<file path="config.mk">
export PLATFORM = asap7
export DESIGN_NAME = uart_rx
export DESIGN_NICKNAME = d
export VERILOG_FILES = /design/src/rtl/uart_pkg.sv /design/src/rtl/uart_baud_tick.sv /design/src/rtl/uart_rx.sv
export SDC_FILE = /design/constraint.sdc
export NUM_CORES = 1
export LEC_CHECK = 0
export BUFFER_PORTS_ARGS = -buffer_cell BUFx2_ASAP7_75t_R
export CAP_MARGIN = 20
export CORE_MARGIN = 1.5
export CORE_UTILIZATION = 60
export CORNER = WC
export DETAILED_ROUTE_END_ITERATION = 10
export PLACE_DENSITY = 0.9
export SLEW_MARGIN = 10
export SYNTH_ARGS = -nofsm -noshare
export SYNTH_HDL_FRONTEND = slang
export SYNTH_SLANG_ARGS = --single-unit
</file>
<file path="constraint.sdc">
# times in ps, capacitances in fF
create_clock -name i_clk -period 800 [get_ports i_clk]
set_clock_uncertainty 15 [all_clocks]
set_input_delay 160 -clock i_clk [delete_from_list [all_inputs] [get_ports i_clk]]
set_output_delay 160 -clock i_clk [all_outputs]
set_load 1 [all_outputs]
</file>
<file path="src/rtl/uart_pkg.sv">
// Shared UART definitions: receiver state encoding, frame width and the baud
// divider calculation used by both the transmitter and the receiver.
package uart_pkg;

  localparam int DATA_BITS = 8;

  typedef enum logic [1:0] {
    IDLE  = 2'd0,
    START = 2'd1,
    DATA  = 2'd2,
    STOP  = 2'd3
  } rx_state_t;

  // Clocks per oversampling tick; integer truncation, so the line rate is
  // slightly fast when CLK_FREQ is not an exact multiple.
  function automatic int calc_tick_div(input int clk_freq, input int baud_rate,
                                       input int oversampling);
    return clk_freq / (baud_rate * oversampling);
  endfunction

endpackage

</file>
<file path="src/rtl/uart_baud_tick.sv">
// Oversampling tick divider: registered one-cycle tick every TICK_DIV clocks
// while enabled; dropping the enable clears the phase.
module uart_baud_tick #(
  parameter int TICK_DIV = 54
) (
  input  logic clk,
  input  logic rst,
  input  logic en,
  output logic tick
);

  localparam int CW = (TICK_DIV > 1) ? $clog2(TICK_DIV) : 1;
  localparam logic [CW-1:0] LAST = CW'(TICK_DIV - 1);

  if (TICK_DIV < 1) begin : g_bad_div
    $error("uart_baud_tick: TICK_DIV must be at least 1");
  end

  logic [CW-1:0] cnt;

  always_ff @(posedge clk) begin
    if (rst || !en) begin
      cnt  <= '0;
      tick <= 1'b0;
    end else if (cnt == LAST) begin
      cnt  <= '0;
      tick <= 1'b1;
    end else begin
      cnt  <= cnt + CW'(1);
      tick <= 1'b0;
    end
  end

endmodule

</file>
<file path="src/rtl/uart_rx.sv">
// 8N1 UART receiver: synchronises the line, detects the start edge, samples
// mid-bit using an oversampled tick and reports good bytes or framing errors.
module uart_rx
  import uart_pkg::*;
#(
  parameter int CLK_FREQ     = 100000000,
  parameter int BAUD_RATE    = 115200,
  parameter int OVERSAMPLING = 16
) (
  input  logic                 i_clk,
  input  logic                 i_reset,
  input  logic                 i_rx_serial,
  output logic [DATA_BITS-1:0] o_rx_data,
  output logic                 o_rx_valid,
  output logic                 o_rx_error,
  output logic                 o_rx_busy,
  output rx_state_t            dbg_state
);

  localparam int TICK_DIV = calc_tick_div(CLK_FREQ, BAUD_RATE, OVERSAMPLING);
  localparam int TW       = $clog2(OVERSAMPLING);
  localparam int BW       = $clog2(DATA_BITS);
  localparam logic [TW-1:0] HALF_LAST = TW'(OVERSAMPLING / 2 - 1);
  localparam logic [TW-1:0] FULL_LAST = TW'(OVERSAMPLING - 1);
  localparam logic [BW-1:0] LAST_BIT  = BW'(DATA_BITS - 1);

  if (OVERSAMPLING < 4 || (OVERSAMPLING % 2) != 0) begin : g_bad_os
    $error("uart_rx: OVERSAMPLING must be even and at least 4");
  end
  if (TICK_DIV < 1) begin : g_bad_div
    $error("uart_rx: CLK_FREQ too low for BAUD_RATE*OVERSAMPLING");
  end

  logic       sync1, sync2, sync3;
  logic [2:0] primed;
  logic       fall;
  logic       tick;

  // The synchroniser presets to 1 on reset; primed keeps that artificial 1
  // from looking like a start edge when the line is low at reset release.
  always_ff @(posedge i_clk) begin
    if (i_reset) begin
      sync1  <= 1'b1;
      sync2  <= 1'b1;
      sync3  <= 1'b1;
      primed <= '0;
    end else begin
      sync1  <= i_rx_serial;
      sync2  <= sync1;
      sync3  <= sync2;
      primed <= {primed[1:0], 1'b1};
    end
  end

  assign fall = primed[2] & sync3 & ~sync2;

  rx_state_t            state, state_nxt;
  logic [TW-1:0]        tcnt, tcnt_nxt;
  logic [BW-1:0]        bit_idx, bit_nxt;
  logic [DATA_BITS-1:0] shift, shift_nxt;
  logic [DATA_BITS-1:0] data_nxt;
  logic                 valid_nxt, error_nxt;

  uart_baud_tick #(
    .TICK_DIV (TICK_DIV)
  ) u_tick (
    .clk  (i_clk),
    .rst  (i_reset),
    .en   ((state != IDLE) || fall),
    .tick (tick)
  );

  always_ff @(posedge i_clk) begin
    if (i_reset) begin
      state      <= IDLE;
      tcnt       <= '0;
      bit_idx    <= '0;
      shift      <= '0;
      o_rx_data  <= '0;
      o_rx_valid <= 1'b0;
      o_rx_error <= 1'b0;
    end else begin
      state      <= state_nxt;
      tcnt       <= tcnt_nxt;
      bit_idx    <= bit_nxt;
      shift      <= shift_nxt;
      o_rx_data  <= data_nxt;
      o_rx_valid <= valid_nxt;
      o_rx_error <= error_nxt;
    end
  end

  always_comb begin
    state_nxt = state;
    tcnt_nxt  = tcnt;
    bit_nxt   = bit_idx;
    shift_nxt = shift;
    data_nxt  = o_rx_data;
    valid_nxt = 1'b0;
    error_nxt = 1'b0;
    unique case (state)
      IDLE: begin
        tcnt_nxt = '0;
        bit_nxt  = '0;
        if (fall) state_nxt = START;
      end
      START: begin
        // Half a bit in: a line back high means the edge was a glitch.
        if (tick) begin
          if (tcnt == HALF_LAST) begin
            tcnt_nxt  = '0;
            state_nxt = sync2 ? IDLE : DATA;
          end else begin
            tcnt_nxt = tcnt + TW'(1);
          end
        end
      end
      DATA: begin
        if (tick) begin
          if (tcnt == FULL_LAST) begin
            tcnt_nxt  = '0;
            shift_nxt = {sync2, shift[DATA_BITS-1:1]};
            bit_nxt   = bit_idx + BW'(1);
            if (bit_idx == LAST_BIT) state_nxt = STOP;
          end else begin
            tcnt_nxt = tcnt + TW'(1);
          end
        end
      end
      STOP: begin
        if (tick) begin
          if (tcnt == FULL_LAST) begin
            tcnt_nxt  = '0;
            state_nxt = IDLE;
            if (sync2) begin
              data_nxt  = shift;
              valid_nxt = 1'b1;
            end else begin
              error_nxt = 1'b1;
            end
          end else begin
            tcnt_nxt = tcnt + TW'(1);
          end
        end
      end
      default: state_nxt = IDLE;
    endcase
  end

  assign o_rx_busy = (state != IDLE);
  assign dbg_state = state;

endmodule

</file>
<file path="asap7_excerpts/config.mk">
# From asap7/config.mk (excerpt)
# A value set with ?= is a default, which the design's own settings replace.
export DONT_USE_CELLS          = *x1p*_ASAP7* *xp*_ASAP7*
export DONT_USE_CELLS          += SDF* ICG*
export PLACE_DENSITY ?= 0.60
export MIN_ROUTING_LAYER       ?= M2
export MIN_CLK_ROUTING_LAYER   ?= M4
export MAX_ROUTING_LAYER       ?= M7
</file>
<file path="asap7_excerpts/tech.lef">
# From asap7/lef/asap7_tech_1x_201209.lef (excerpt)
LAYER M2
  TYPE ROUTING ;
  DIRECTION HORIZONTAL ;
  WIDTH 0.018 ;
  PITCH 0.045 0.036 ;
END M2
LAYER M3
  TYPE ROUTING ;
  DIRECTION VERTICAL ;
  PITCH 0.036 ;
  WIDTH 0.018 ;
END M3
LAYER M4
  TYPE ROUTING ;
  DIRECTION HORIZONTAL ;
  PITCH 0.048 ;
  WIDTH 0.024 ;
END M4
LAYER M5
  TYPE ROUTING ;
  DIRECTION VERTICAL ;
  PITCH 0.048 ;
  WIDTH 0.024 ;
END M5
LAYER M6
  TYPE ROUTING ;
  DIRECTION HORIZONTAL ;
  PITCH 0.064 ;
  WIDTH 0.032 ;
END M6
LAYER M7
  TYPE ROUTING ;
  DIRECTION VERTICAL ;
  PITCH 0.064 ;
  WIDTH 0.032 ;
  TYPE ROUTING ;
  DIRECTION VERTICAL ;
END M7
# From asap7/lef/asap7sc7p5t_28_R_1x_220121a.lef (excerpt)
SITE asap7sc7p5t
  CLASS CORE ;
  SIZE 0.054 BY 0.270 ;
END asap7sc7p5t
</file>
<file path="asap7_excerpts/setRC.tcl">
# From asap7/setRC.tcl (excerpt)
# Resistance in kohm and capacitance in fF, per um of wire. Final timing uses extracted values instead.
set_layer_rc -layer M2 -resistance 4.62311E-02 -capacitance 1.84542E-01
set_layer_rc -layer M3 -resistance 3.63251E-02 -capacitance 1.53955E-01
set_layer_rc -layer M4 -resistance 2.03083E-02 -capacitance 1.89434E-01
set_layer_rc -layer M5 -resistance 1.93005E-02 -capacitance 1.71593E-01
set_layer_rc -layer M6 -resistance 1.18619E-02 -capacitance 1.76146E-01
set_layer_rc -layer M7 -resistance 1.25311E-02 -capacitance 1.47030E-01
set_wire_rc -signal -resistance 3.23151E-02 -capacitance 1.73323E-01
set_wire_rc -clock -resistance 5.13971E-02 -capacitance 1.44549E-01
</file>
<file path="asap7_excerpts/cells.lib">
/* Excerpt of the cell library that the flow read, with its values unchanged. Cells: for some kinds
   of gate, the type with the most instances after synthesis of run 1. It also covers part of the
   worst setup path after layout of run 1. Delay tables are given for some arcs of that path, cut to
   the rows and columns near its slews and loads. All files have the units and conditions of the
   first. Other cells, attributes and tables are omitted. */
/* asap7/lib/NLDM/asap7sc7p5t_INVBUF_RVT_SS_nldm_220122.lib.gz */
library (asap7sc7p5t_INVBUF_RVT_SS_nldm_211120) {
  delay_model : table_lookup;
  capacitive_load_unit (1,ff);
  leakage_power_unit : "1pW";
  time_unit : "1ps";
  voltage_unit : "1V";
  nom_temperature : 100;
  nom_voltage : 0.63;
  operating_conditions (PVT_0P63V_100C) {
    process : 1;
    temperature : 100;
    voltage : 0.63;
  }
  lu_table_template (delay_template_7x7_x1) {
    variable_1 : input_net_transition;
    variable_2 : total_output_net_capacitance;
  }
  cell (BUFx2_ASAP7_75t_R) {
    area : 0.0729;
    pin (Y) {
      direction : output;
      function : "A";
      timing () {
        related_pin : "A";
        timing_sense : positive_unate;
        timing_type : combinational;
        cell_rise (delay_template_7x7_x1) {
          index_1 ("40, 80, 160, 320");
          index_2 ("1.44, 2.88, 5.76");
          values ( \
            "36.702, 41.9959, 51.6744", \
            "46.8935, 52.3365, 62.1418", \
            "60.9308, 66.7068, 76.5867", \
            "79.8397, 86.3696, 96.8407" \
          );
        }
      }
    }
    pin (A) {
      direction : input;
      capacitance : 0.5065;
    }
  }
  cell (INVx1_ASAP7_75t_R) {
    area : 0.04374;
    leakage_power () {
      value : 707.158;
    }
    pin (Y) {
      direction : output;
      function : "!A";
    }
    pin (A) {
      direction : input;
      capacitance : 0.578766;
    }
  }
}
/* asap7/lib/NLDM/asap7sc7p5t_SEQ_RVT_SS_nldm_220123.lib */
library (asap7sc7p5t_SEQ_RVT_SS_nldm_220123) {
  lu_table_template (delay_template_7x7) {
    variable_1 : input_net_transition;
    variable_2 : total_output_net_capacitance;
  }
  cell (DFFHQNx1_ASAP7_75t_R) {
    area : 0.2916;
    leakage_power () {
      value : 3148.24;
    }
    pin (QN) {
      direction : output;
      function : "IQN";
      timing () {
        related_pin : "CLK";
        timing_sense : non_unate;
        timing_type : rising_edge;
        cell_fall (delay_template_7x7) {
          index_1 ("20, 40, 80, 160");
          index_2 ("2.88, 5.76, 11.52");
          values ( \
            "95.7604, 114.813, 145.952", \
            "102.591, 121.647, 152.842", \
            "113.216, 132.27, 163.476", \
            "128.135, 147.19, 178.431" \
          );
        }
      }
    }
    pin (CLK) {
      direction : input;
      capacitance : 0.446638;
    }
    pin (D) {
      direction : input;
      capacitance : 0.524726;
    }
    ff (IQN,IQNN) {
      clocked_on : "CLK";
      next_state : "!D";
    }
  }
}
/* asap7/lib/NLDM/asap7sc7p5t_SIMPLE_RVT_SS_nldm_211120.lib.gz */
library (asap7sc7p5t_SIMPLE_RVT_SS_nldm_211120) {
  lu_table_template (delay_template_7x7_x1) {
    variable_1 : input_net_transition;
    variable_2 : total_output_net_capacitance;
  }
  cell (NAND2x1_ASAP7_75t_R) {
    area : 0.08748;
    leakage_power () {
      value : 1019.9;
    }
    pin (Y) {
      direction : output;
      function : "(!A) + (!B)";
      timing () {
        related_pin : "A";
        timing_sense : negative_unate;
        timing_type : combinational;
        cell_rise (delay_template_7x7_x1) {
          index_1 ("80, 160, 320");
          index_2 ("2.88, 5.76");
          values ( \
            "56.3233, 75.6876", \
            "76.6312, 102.907", \
            "104.887, 140.586" \
          );
        }
      }
    }
    pin (A) {
      direction : input;
      capacitance : 0.924899;
    }
    pin (B) {
      direction : input;
      capacitance : 0.924444;
    }
  }
}
</file>
# The excerpt's cells in the synthesized netlist of run 1
[synth_cells_by_type]
columns = ["lib_cell", "count", "area_um2"]
rows = [
  ["DFFHQNx1", 40, 11.664],
  ["NAND2x1", 26, 2.274],
  ["INVx1", 25, 1.094],
  ["BUFx2", 22, 1.604],
  ["types not in the excerpt (21)", 83, 8.894],
  ["all cells", 196, 25.530],
]

# Worst setup path after layout of run 1, arc by arc
# With extracted wires. A load is pins plus wire; the timer also models wire resistance, so a delay can differ from the table's value at that load.
[layout_launch]
kind = "register to output"
launch_clk_at_ps = 77.1
[layout_path_arcs]
columns = ["lib_cell", "pins", "edge_in_out", "input_wire_delay_ps", "in_slew_ps", "fanout", "load_cap_fF", "arc_delay_ps"]
rows = [
  ["DFFHQNx1", "CLK -> QN", "rise -> fall", 0.0, 51.2, 11, 8.97, 141.5],
  ["NAND2x1", "A -> Y", "fall -> rise", 0.3, 117.1, 5, 3.64, 71.6],
  ["BUFx2", "A -> Y", "rise -> rise", 0.4, 85.0, 1, 1.40, 47.5],
]
[layout_capture]
t_arrival_ps = 338.6
t_required_ps = 625.0
slack_ps = 286.4

==> impl_results.md, run 1 <==
- Reg2reg setup slack: 322 ps
- CTS tree: done
- Req. time, crit path: 625 ps
- Crit Path Max Fanout: 11
- Num CTS Buffers: 5
- Hold Path Class: reg2reg
- Number of setup violations in the final report: 0
- Yosys reg bits: 40
- Total grt overflow: 0
- I/O pins: 16
- Post-layout min period: 514 ps
- CP max-delay cell: DFFHQNx1
- Synthesized-area fraction occupied by adder cells: 0%
- Ant. Diodes: 0
- CTS Buffer Depth: 2
- Critical Path Max Stage Delay: 142 ps
- P&R area growth vs syn: 3.42%
- Pre-Repair DR Iteration Count: 5
- Cell taking the most area after synthesis: DFFHQNx1
- Max Freq: 1.95 GHz
- Via density: 6.29
- Hold buffer count at cts: 0
- Xor-xnor portion of the synthesized cell area: 1.88%
- Critical path class: reg2out
- Vias in the first global route: 1382
- # rows: 23
- PD cells: 2810 nW/µm²
- Post-synthesis sequential area ratio: 45.7%
- CP startpoint kind: flop
- Tcrit/Tclk final: 64.2%
- Critical Path AT: 339 ps
- Routed Antenna Nets: 0
- Die area: 90.7 µm²
- Final hold vios: 0
- Setup_tns: 0 ps
- Die Span Y: 9.52 µm
- Clock Latency Late Sink: 78 ps
- Worst ir drop on vdd: 1050 µV
- Worst-Margin Slew: 223 ps
- Top cells by area, synth: DFFHQNx1 46%, NAND2x1 8.9%, OA211x2 8.2%
- P_leak: 332 nW
- Gp weighted congestion: 0.470
- Syn nets: 199
- Final nets: 195
- Worst hold margin: 55.0 ps
- Post-Syn Instances: 196
- Initial Util: 63.4%
- Final Max Tran Viols: 0
- DPL Wire Length: 267 µm
- Dpl cells: 231
- CTS HTree Levels: 2
- Root Driver: BUFx2
- Outcome: complete, no violations
- Mapped Area: 25.5 µm²
- Post-synth top area share: 45.7%
- CP Capture Type: primary output
- # resized after CTS: 0
- First-pass GRT wire length: 599 µm
- Core ar.: 40.2 µm²
- Via Count: 1504
- Mapped Avg Cell Area: 0.130 µm²
- Unrepaired setup endpoints after global routing: false
- Crit path max-delay family: flip-flops
- Buffers and inverters on the worst path: 1
- Simple-Gate Fraction of Synth Area: 25.8%
- Share of cells above drive strength 1: 29.5%
- Complex-gate fraction of the synthesized area: 13.8%
- 1st-iter DRT viols: 12
- Slew margin rel.: 30.4%
- Reg clk slew, reported paths: 51 ps
- GRT Total Usage: 5.10%
- Port bufs: 15
- Die width: 9.52 µm
- CP Cell Sequence: NAND2x1 > BUFx2
- Largest family of logic cells by synthesized area: simple AND/OR/NAND/NOR gates
- Max Cap Viol: 0
- Post-route DRC: 0
- Postcts setup bufs: 0
- Routed wire per std cell: 1.49 µm
- Largest net degree at the start of global routing: 26
- Final instance count without filler cells: 239
- Ys Warns: 1
- Clk sinks: 40
- Count of cell types in the netlist: 25
- Final WL: 355 µm
-- cell usage after synthesis, drive strengths merged --
| library cell | instances |
|---|---|
| OR3 | 10 |
| AND4 | 1 |
| OAI21 | 5 |
| INV | 25 |
| NAND2 | 26 |
| OR2 | 2 |
| AND2 | 8 |
| OA211 | 18 |
| OA21 | 2 |
| AO21 | 3 |
| XOR2 | 3 |
| OR4 | 6 |
| NOR3 | 1 |
| AO221 | 1 |
| AOI21 | 2 |
| NAND3 | 1 |
| OR5 | 2 |
| NOR2 | 5 |
| AND3 | 9 |
| DFFHQN | 40 |
| BUF | 26 |
-- path summary, 6_finish.rpt --
path | from | end | cells past startpoint
hold reg to reg | sync1 | sync2 | 1
setup / recovery | dbg_state[0] | o_rx_busy | 2
hold / removal | sync1 | sync2 | 1
setup reg to reg | tcnt[0] | o_rx_data[4] | 4
-- logic make-up (layout without fill, tap and decap cells) --
family                    Yosys count  in the layout
AOI/OAI and AO/OA                  31             31
and+or+nand+nor                    71             71
xor gates and xnor gates            3              3
DFF                                40             40
buffers and inverters              51             48
-- routing by layer --
metal	share of wire (%)	wire (µm)	track usage, %
M7	0	0	0
M3	51	182	10.1
M2	40	143	11.0
M5	2.5	9	1.75
M4	5.6	20	2.10
M6	0	0	0
-- cell usage in the layout (no fill, tap or decap) --
cell type and instances:
NOR2x2 1, AO21x1 3, AND3x1 9, OR4x1 6
NOR2x1 4, AND4x1 1, OA211x2 18, NAND3x1 1
BUFx4f 1, XOR2x2 3, AND2x2 8, INVx1 25
OA21x2 2, OAI21x1 5, AO221x1 1, OR3x1 10
AOI21x1 2, OR5x1 2, OR2x2 2, NOR3x1 1
NAND2x1 26, DFFHQNx1 40, BUFx2 22
-- report_power, final --
group          leakage (nW)   total [W]  internal (W)  switching (W)
clock                  8.49   0.0000224    0.00000864      0.0000138
combinational           220  0.00000387    0.00000159     0.00000206
sequential              104   0.0000479     0.0000469    0.000000895
-- flip-flops by register name, indices dropped and copies added, names as in the netlist --
register and count:
u_tick.cnt 6, o_rx_error 1, dbg_state 2, o_rx_valid 1, tcnt 4, sync3 1, bit_idx 3, primed 3
shift 8, sync2 1, sync1 1, o_rx_data 8, u_tick.tick 1
-- layout make-up --
type	count	area [µm²]
inverters	25	1.09
fillers	193	13.8
repair buffers	15	1.09
well taps	46	1.34
clock buffers	8	0.627
flip-flops and latches	40	11.7
multi-input cells	105	10.6
-- per-stage QoR --
stage               utilization, %  worst slack [ps]  total power [W]  area, µm²
global placement              64.1               336        0.0000537       25.8
global route                  65.6               267        0.0000763       26.4
CTS                           65.6               284        0.0000745       26.4
finish                        65.6               286        0.0000742       26.4
detailed placement            64.1               329        0.0000538       25.8
floorplan                        -               368        0.0000532       25.5
Note: power is estimated with default switching activity, not from simulation.
==> run 2: changes to the inputs <==
--- a/config.mk
+++ b/config.mk
@@ -5,13 +5,14 @@
 export SDC_FILE = /design/constraint.sdc
 export NUM_CORES = 1
 export LEC_CHECK = 0
+export ABC_AREA = 1
 export BUFFER_PORTS_ARGS = -buffer_cell BUFx2_ASAP7_75t_R
 export CAP_MARGIN = 20
 export CORE_MARGIN = 1.5
-export CORE_UTILIZATION = 60
+export CORE_UTILIZATION = 53
 export CORNER = WC
 export DETAILED_ROUTE_END_ITERATION = 10
-export PLACE_DENSITY = 0.9
+export PLACE_DENSITY = 0.84
 export SLEW_MARGIN = 10
 export SYNTH_ARGS = -nofsm -noshare
 export SYNTH_HDL_FRONTEND = slang
==> constraint.sdc (replaced) <==
# times in ps, capacitances in fF
create_clock -name i_clk -period 430 [get_ports i_clk]
set_clock_uncertainty 15 [all_clocks]
set_input_delay 86 -clock i_clk [delete_from_list [all_inputs] [get_ports i_clk]]
set_output_delay 86 -clock i_clk [all_outputs]
set_load 1 [all_outputs]
==> run 2 against run 1 <==
Synthesized area increased by 5.7%. Sequential share of layout area decreased by 5.2 points. First-iteration DRC count increased to 2.8 times the previous value. Via count increased by 6.7%. Sequential power increased by 85%. Worst setup slack got worse by 260 ps. Register-to-register slack got worse by 290 ps. Flip-flop and latch count unchanged. Final cell count increased by 14%. Largest power group unchanged.
==> impl_results.md, run 2 <==
- Share of cells above drive strength 1: 28.4% (-1.2 points)
- Critical R2R Launch: dbg_state[1]
- Critical Path Max Stage Delay: 134 ps (-7 ps)
- Cell taking the most area after synthesis: DFFHQNx1
- Port bufs: 15 (unchanged)
- Syn nets: 207 (+4.0%)
- WP depth: 2 (unchanged)
- Unrepaired setup endpoints after global routing: false
- Gp weighted congestion: 0.500 (+6.5%)
- Total grt overflow: 0 (unchanged)
- DPL Wire Length: 276 µm (+3.4%)
- Req. time, crit path: 329 ps (-296 ps)
- Reg2reg end: o_rx_data[4]
- Slew margin rel.: 54.5% (+24 points)
- Mapped Area: 27.0 µm² (+5.7%)
- CTS HTree Levels: 2 (unchanged)
- Max Cap Viol: 0 (unchanged)
- Initial Util: 56.5% (-6.9 points)
- Clock Latency Late Sink: 80 ps (+2 ps)
- Number of setup violations in the final report: 0 (unchanged)
- Ant. Diodes: 0 (unchanged)
- Critical Path AT: 302 ps (-36 ps)
- Most numerous cell in the Yosys netlist: DFFHQNx1
- Post-layout min period: 403 ps
- Setup_tns: 0 ps (unchanged)
- Yosys reg bits: 40 (unchanged)
- Pre-Repair DR Iteration Count: 2 (-3)
- Most frequent cells in the layout: 40 x DFFHQNx1, 37 x INVx1, 22 x BUFx2
- Final Power: 0.000171 W (+130%)
- Commonest non-fill, non-tap cell in the layout: DFFHQNx1
- Critical path class: reg2out
- Post-Syn Instances: 204 (+4.1%)
- Post-route DRC: 0 (unchanged)
- GRT Total Usage: 4.91% (-0.19 points)
- Die Span Y: 10.1 µm (+6.4%)
- Die width: 10.1 µm (+6.4%)
- Post-synth ARST share: 0% (unchanged)
- CP Cell Sequence: NAND2x2 > BUFx2
- Sequential cell area: 11.7 µm² (unchanged)
- Largest net degree at the start of global routing: 18 (-31%)
- Max Freq: 2.48 GHz
- Final hold vios: 0 (unchanged)
- # rows: 25 (+8.7%)
- Die area: 103 µm² (+13%)
- Biggest regs: o_rx_data (8), shift (8), u_tick.cnt (6)
- Worst R2R Path Depth: 5 (+1)
- Via density: 5.90 (-6.2%)
- Main synth FF type: DFFHQNx1
- Crit path max-delay family: flip-flops
- Postcts setup bufs: 0 (unchanged)
- P&R area growth vs syn: 10.9%
- Count of cell types in the netlist: 25 (unchanged)
- Vias in the first global route: 1542 (+12%)
- Core ar.: 47.7 µm² (+19%)
- CP Capture Type: primary output
- PD cells: 5710 nW/µm² (+100%)
- Ys Warns: 1 (unchanged)
- CP Launch Point: dbg_state[1]
- Worst-Margin Slew: 146 ps (-76.9 ps)
- Final nets: 224 (+15%)
- CTS tree: done
- Final Max Tran Viols: 0 (unchanged)
- Routed Antenna Nets: 0 (unchanged)
- Top cells by area, synth: DFFHQNx1 43%, AOI21x1 7.3%, OA21x2 7.2%
- Tcrit/Tclk final: 93.8%
- Area of the multi-input gates: 12.5 µm² (+18%)
- Buffers and inverters on the worst path: 1 (unchanged)
- Routed wire per std cell: 1.34 µm (-9.7%)
- I/O pins: 16 (unchanged)
- Worst ir drop on vdd: 1670 µV (+60%)
- CTS Buffer Depth: 2 (unchanged)
- Mapped Avg Cell Area: 0.132 µm² (+1.6%)
- CP max-delay cell: DFFHQNx1
- Post-synthesis sequential area ratio: 43.2% (-2.5 points)
- CP startpoint kind: flop
- # resized after CTS: 0 (unchanged)
- Root Driver: BUFx2
- Via Count: 1605 (+6.7%)
- Fillers: 250 (+30%)
- Post-synth top area share: 43.2% (-2.5 points)
- Reg2reg setup slack: 33 ps (-289 ps)
- Synth cell count leaders: 40 x DFFHQNx1, 37 x INVx1, 19 x NAND2x1, 19 x OA21x2, 17 x AOI21x1
- Hold Path Class: in2reg
- Reg clk slew, reported paths: 59 ps (+8 ps)
- Outcome: complete, no violations
- Crit Path Max Fanout: 5 (-6)
- Clk sinks: 40 (unchanged)
- Num CTS Buffers: 5 (unchanged)
- First-pass GRT wire length: 649 µm (+8.3%)
- 1st-iter DRT viols: 34 (+22)
- Worst Hold Launch: i_reset
- Final WL: 365 µm (+2.8%)
- Critical path endpoint: o_rx_busy
- P_leak: 384 nW (+16%)
- Hold buffer count at cts: 0 (unchanged)
## run 2: kinds of logic (layout without fill, tap and decap cells)
kind of cell | Yosys count | count (layout) | share of synthesized area [%]
compound gates | 54 | 54 | 22.2
flops | 40 | 40 | 43.2
xor+xnor | 2 | 2 | 1.19
buf+inv | 49 | 67 | 10.5
simple gates | 59 | 59 | 22.9
## run 2: through the flow
| stage | worst slack, ps | area, µm² | hold slack (ps) | util (%) | cells |
|---|---|---|---|---|---|
| after global placement | 52.1 | 28.9 | 52.7 | 60.4 | 264 |
| after floorplan | 72.6 | 27.0 | 52.4 | - | 204 |
| after CTS | 22.2 | 29.9 | 8.47 | 62.7 | 272 |
| after global routing | 10.2 | 29.9 | 4.58 | 62.7 | 272 |
| after detailed placement | 41.5 | 28.9 | 55.9 | 60.4 | 264 |
| final | 26.6 | 29.9 | 10.7 | 62.7 | 272 |
## run 2: worst min-delay path by stage
stage                      to  slack [ps]  cells past startpoint
floorplan               sync2          52                      1
global placement        sync2          53                      1
detailed placement      sync2          56                      1
CTS                 primed[0]           8                      2
global route        primed[0]           5                      2
finish              primed[0]          11                      2
## run 2: layout make-up
| class | instances | share of cell area [%] |
|---|---|---|
| inverter | 41 | 6.38 |
| tap | 50 | 4.87 |
| clock inverter | 1 | 0.244 |
| multi-input combinational | 115 | 41.7 |
| clock buffer | 7 | 3.36 |
| timing repair buffer | 18 | 4.43 |
| sequential | 40 | 39.0 |
## run 2: power by group
part	switching (W)	leakage (nW)	internal [W]
logic	0.0000111	260	0.00000582
clock network	0.0000288	19.9	0.0000360
registers	0.00000129	104	0.0000874
total	0.0000412	384	0.000129
## run 2: per-layer routing
layer | track usage (%) | up-vias | wire, µm
M1 | - | 673 | -
M2 | 11.1 | 855 | 159
M3 | 9.04 | 67 | 167
M4 | 2.38 | 10 | 32
M5 | 1.42 | 0 | 6
M6 | 0 | 0 | 0
M7 | 0 | - | 0
==> run 3: changes to the inputs <==
--- a/config.mk
+++ b/config.mk
@@ -6,7 +6,7 @@
 export NUM_CORES = 1
 export LEC_CHECK = 0
 export ABC_AREA = 1
-export BUFFER_PORTS_ARGS = -buffer_cell BUFx2_ASAP7_75t_R
+export BUFFER_PORTS_ARGS = -buffer_cell BUFx4_ASAP7_75t_R
 export CAP_MARGIN = 20
 export CORE_MARGIN = 1.5
 export CORE_UTILIZATION = 53
==> run 3 against run 2 <==
Worst setup slack worse by 8.9 ps. Design area about the same. Flip-flop and latch count stayed put. Highest routed layer unchanged. Maximum frequency down 2.1%. Global-route usage decreased by 0.16 points.
==> impl_results.md, run 3 (same netlist as run 2, synthesis figures left out) <==
- Largest net degree at the start of global routing: 23 (+5)
- Routed wire per std cell: 1.28 µm (-4.6%)
- Die area: 103 µm² (unchanged)
- Worst-Margin Slew: 147 ps (+1.49 ps)
- Vias in the first global route: 1471 (-4.6%)
- Gp weighted congestion: 0.496 (-0.86%)
- Commonest non-fill, non-tap cell in the layout: DFFHQNx1
- Critical path class: reg2out
- CP startpoint kind: flop
- 1st-iter DRT viols: 26 (-24%)
- Core ar.: 47.7 µm² (unchanged)
- Req. time, crit path: 329 ps (about the same)
- Final Power: 0.000153 W (-10%)
- M4 Usage GRT: 2.34% (-0.040 points)
- Critical Path AT: 311 ps (+9 ps)
- Worst hold margin: 21.7 ps (+10.9 ps)
- Worst ir drop on vdd: 1310 µV (-22%)
- Die Span Y: 10.1 µm (unchanged)
- Post-layout util: 62.7% (about the same)
- Post-layout min period: 412 ps (+8.85 ps)
- P&R area growth vs syn: 11.0% (about the same)
- Clock Latency Late Sink: 79 ps (about the same)
- Postcts setup bufs: 0 (unchanged)
- Post-route DRC: 0 (unchanged)
- PD cells: 5120 nW/µm² (-10%)
- Crit Path Max Fanout: 5 (unchanged)
- Port bufs: 15 (unchanged)
- CTS Buffer Depth: 2 (unchanged)
- Final nets: 223 (-0.45%)
- Most frequent cells in the layout: 40 x DFFHQNx1, 37 x INVx1, 19 x NAND2x1, 19 x OA21x2, 17 x AOI21x1
- Final Max Tran Viols: 0 (unchanged)
- Ant. Diodes: 0 (unchanged)
- GRT Total Usage: 4.74% (-0.16 points)
- CTS HTree Levels: 2 (unchanged)
- I/O pins: 16 (unchanged)
- Slew margin rel.: 54.0% (-0.47 points)
- CP Capture Type: primary output
- Max Cap Viol: 0 (unchanged)
- Via Count: 1544 (-3.8%)
- # resized after CTS: 0 (unchanged)
- Global-route track usage on M3: 7.94% (-1.1 points)
- Clk sinks: 40 (unchanged)
- P_leak: 400 nW (+4.4%)
- Share of cells above drive strength 1: 28.1% (-0.32 points)
- Pre-Repair DR Iteration Count: 2 (unchanged)
- Initial Util: 56.5% (unchanged)
- Biggest regs: o_rx_data (8), shift (8), u_tick.cnt (6)
- M2 Use GR: 11.7% (+0.58 points)
- Hold Path Class: in2reg
- Via density: 5.70 (-3.4%)
- Sequential cell area: 11.7 µm² (unchanged)
- First-pass GRT wire length: 628 µm (-3.2%)
- Routed Antenna Nets: 0 (unchanged)
- Num CTS Buffers: 5 (unchanged)
- Total grt overflow: 0 (unchanged)
- CTS tree: done
- Setup_tns: 0 ps (unchanged)
- Max Freq: 2.43 GHz (-2.1%)
- Number of setup violations in the final report: 0 (unchanged)
- Unrepaired setup endpoints after global routing: false
- Fillers: 248 (-0.80%)
- Reg clk slew, reported paths: 57 ps (-2 ps)
- # rows: 25 (unchanged)
- DPL Wire Length: 268 µm (-3.1%)
- Dpl cells: 263 (-0.38%)
- Area of the multi-input gates: 12.5 µm² (unchanged)
- GRT Max-Usage Layer: M2
- Outcome: complete, no violations
- Final WL: 347 µm (-4.9%)
- Tcrit/Tclk final: 95.9% (+2.1 points)
- Final instance count without filler cells: 271 (-0.37%)
- Hold buffer count at cts: 0 (unchanged)
- Die width: 10.1 µm (unchanged)
- Final hold vios: 0 (unchanged)
- Root Driver: BUFx2
run 3: cell count changes in the layout (fill, tap and decap cells not counted):
cell	previous run	this run
BUFx2	22	7
BUFx4	0	15
BUFx24	1	0
BUFx3	1	0
BUFx5	0	1
run 3: cell type report:
| type | instances | share of cell area (%) |
|---|---|---|
| multi-input combinational | 115 | 41.7 |
| sequential | 40 | 38.9 |
| inverter | 41 | 6.37 |
| timing repair buffer | 17 | 5.74 |
| tap | 50 | 4.87 |
| clock buffer | 7 | 2.14 |
| clock inverter | 1 | 0.243 |
run 3: per-layer routing:
metal / wire length [µm] / part of all wire, %
M2: 162 / 47
M3: 155 / 45
M4: 23 / 6.6
M5: 6 / 1.7
M6: 0 / 0
M7: 0 / 0
run 3: through the flow:
step | setup WS [ps] | cell area, µm²
4_1_cts | 14.8 | 30.0
5_1_grt | 4.68 | 30.0
3_3_place_gp | 51.6 | 29.2
3_5_place_dp | 44.5 | 29.2
2_1_floorplan | 72.6 | 27.0
6_report | 17.7 | 30.0
run 3: worst max-delay path: stages, from the launching register on:
cell and delay, ps:
DFFHQNx1 133, NAND2x2 49, BUFx4 49
run 3: where the power goes:
| part | total (W) | leakage (nW) | switching [W] | internal [W] |
|---|---|---|---|---|
| logic | 0.0000178 | 286 | 0.0000111 | 0.00000638 |
| registers | 0.0000887 | 104 | 0.00000124 | 0.0000874 |
| clock network | 0.0000468 | 11.0 | 0.0000273 | 0.0000195 |
| total | 0.000153 | 400 | 0.0000397 | 0.000113 |
run 3: final timing paths:
path / start / endpoint / slack [ps] / depth (start not counted)
setup reg to reg: dbg_state[1] / o_rx_data[3] / 32 / 5
hold / removal: i_reset / dbg_state[0] / 22 / 2
setup / recovery: dbg_state[1] / o_rx_busy / 18 / 2
hold reg to reg: sync1 / sync2 / 53 / 1
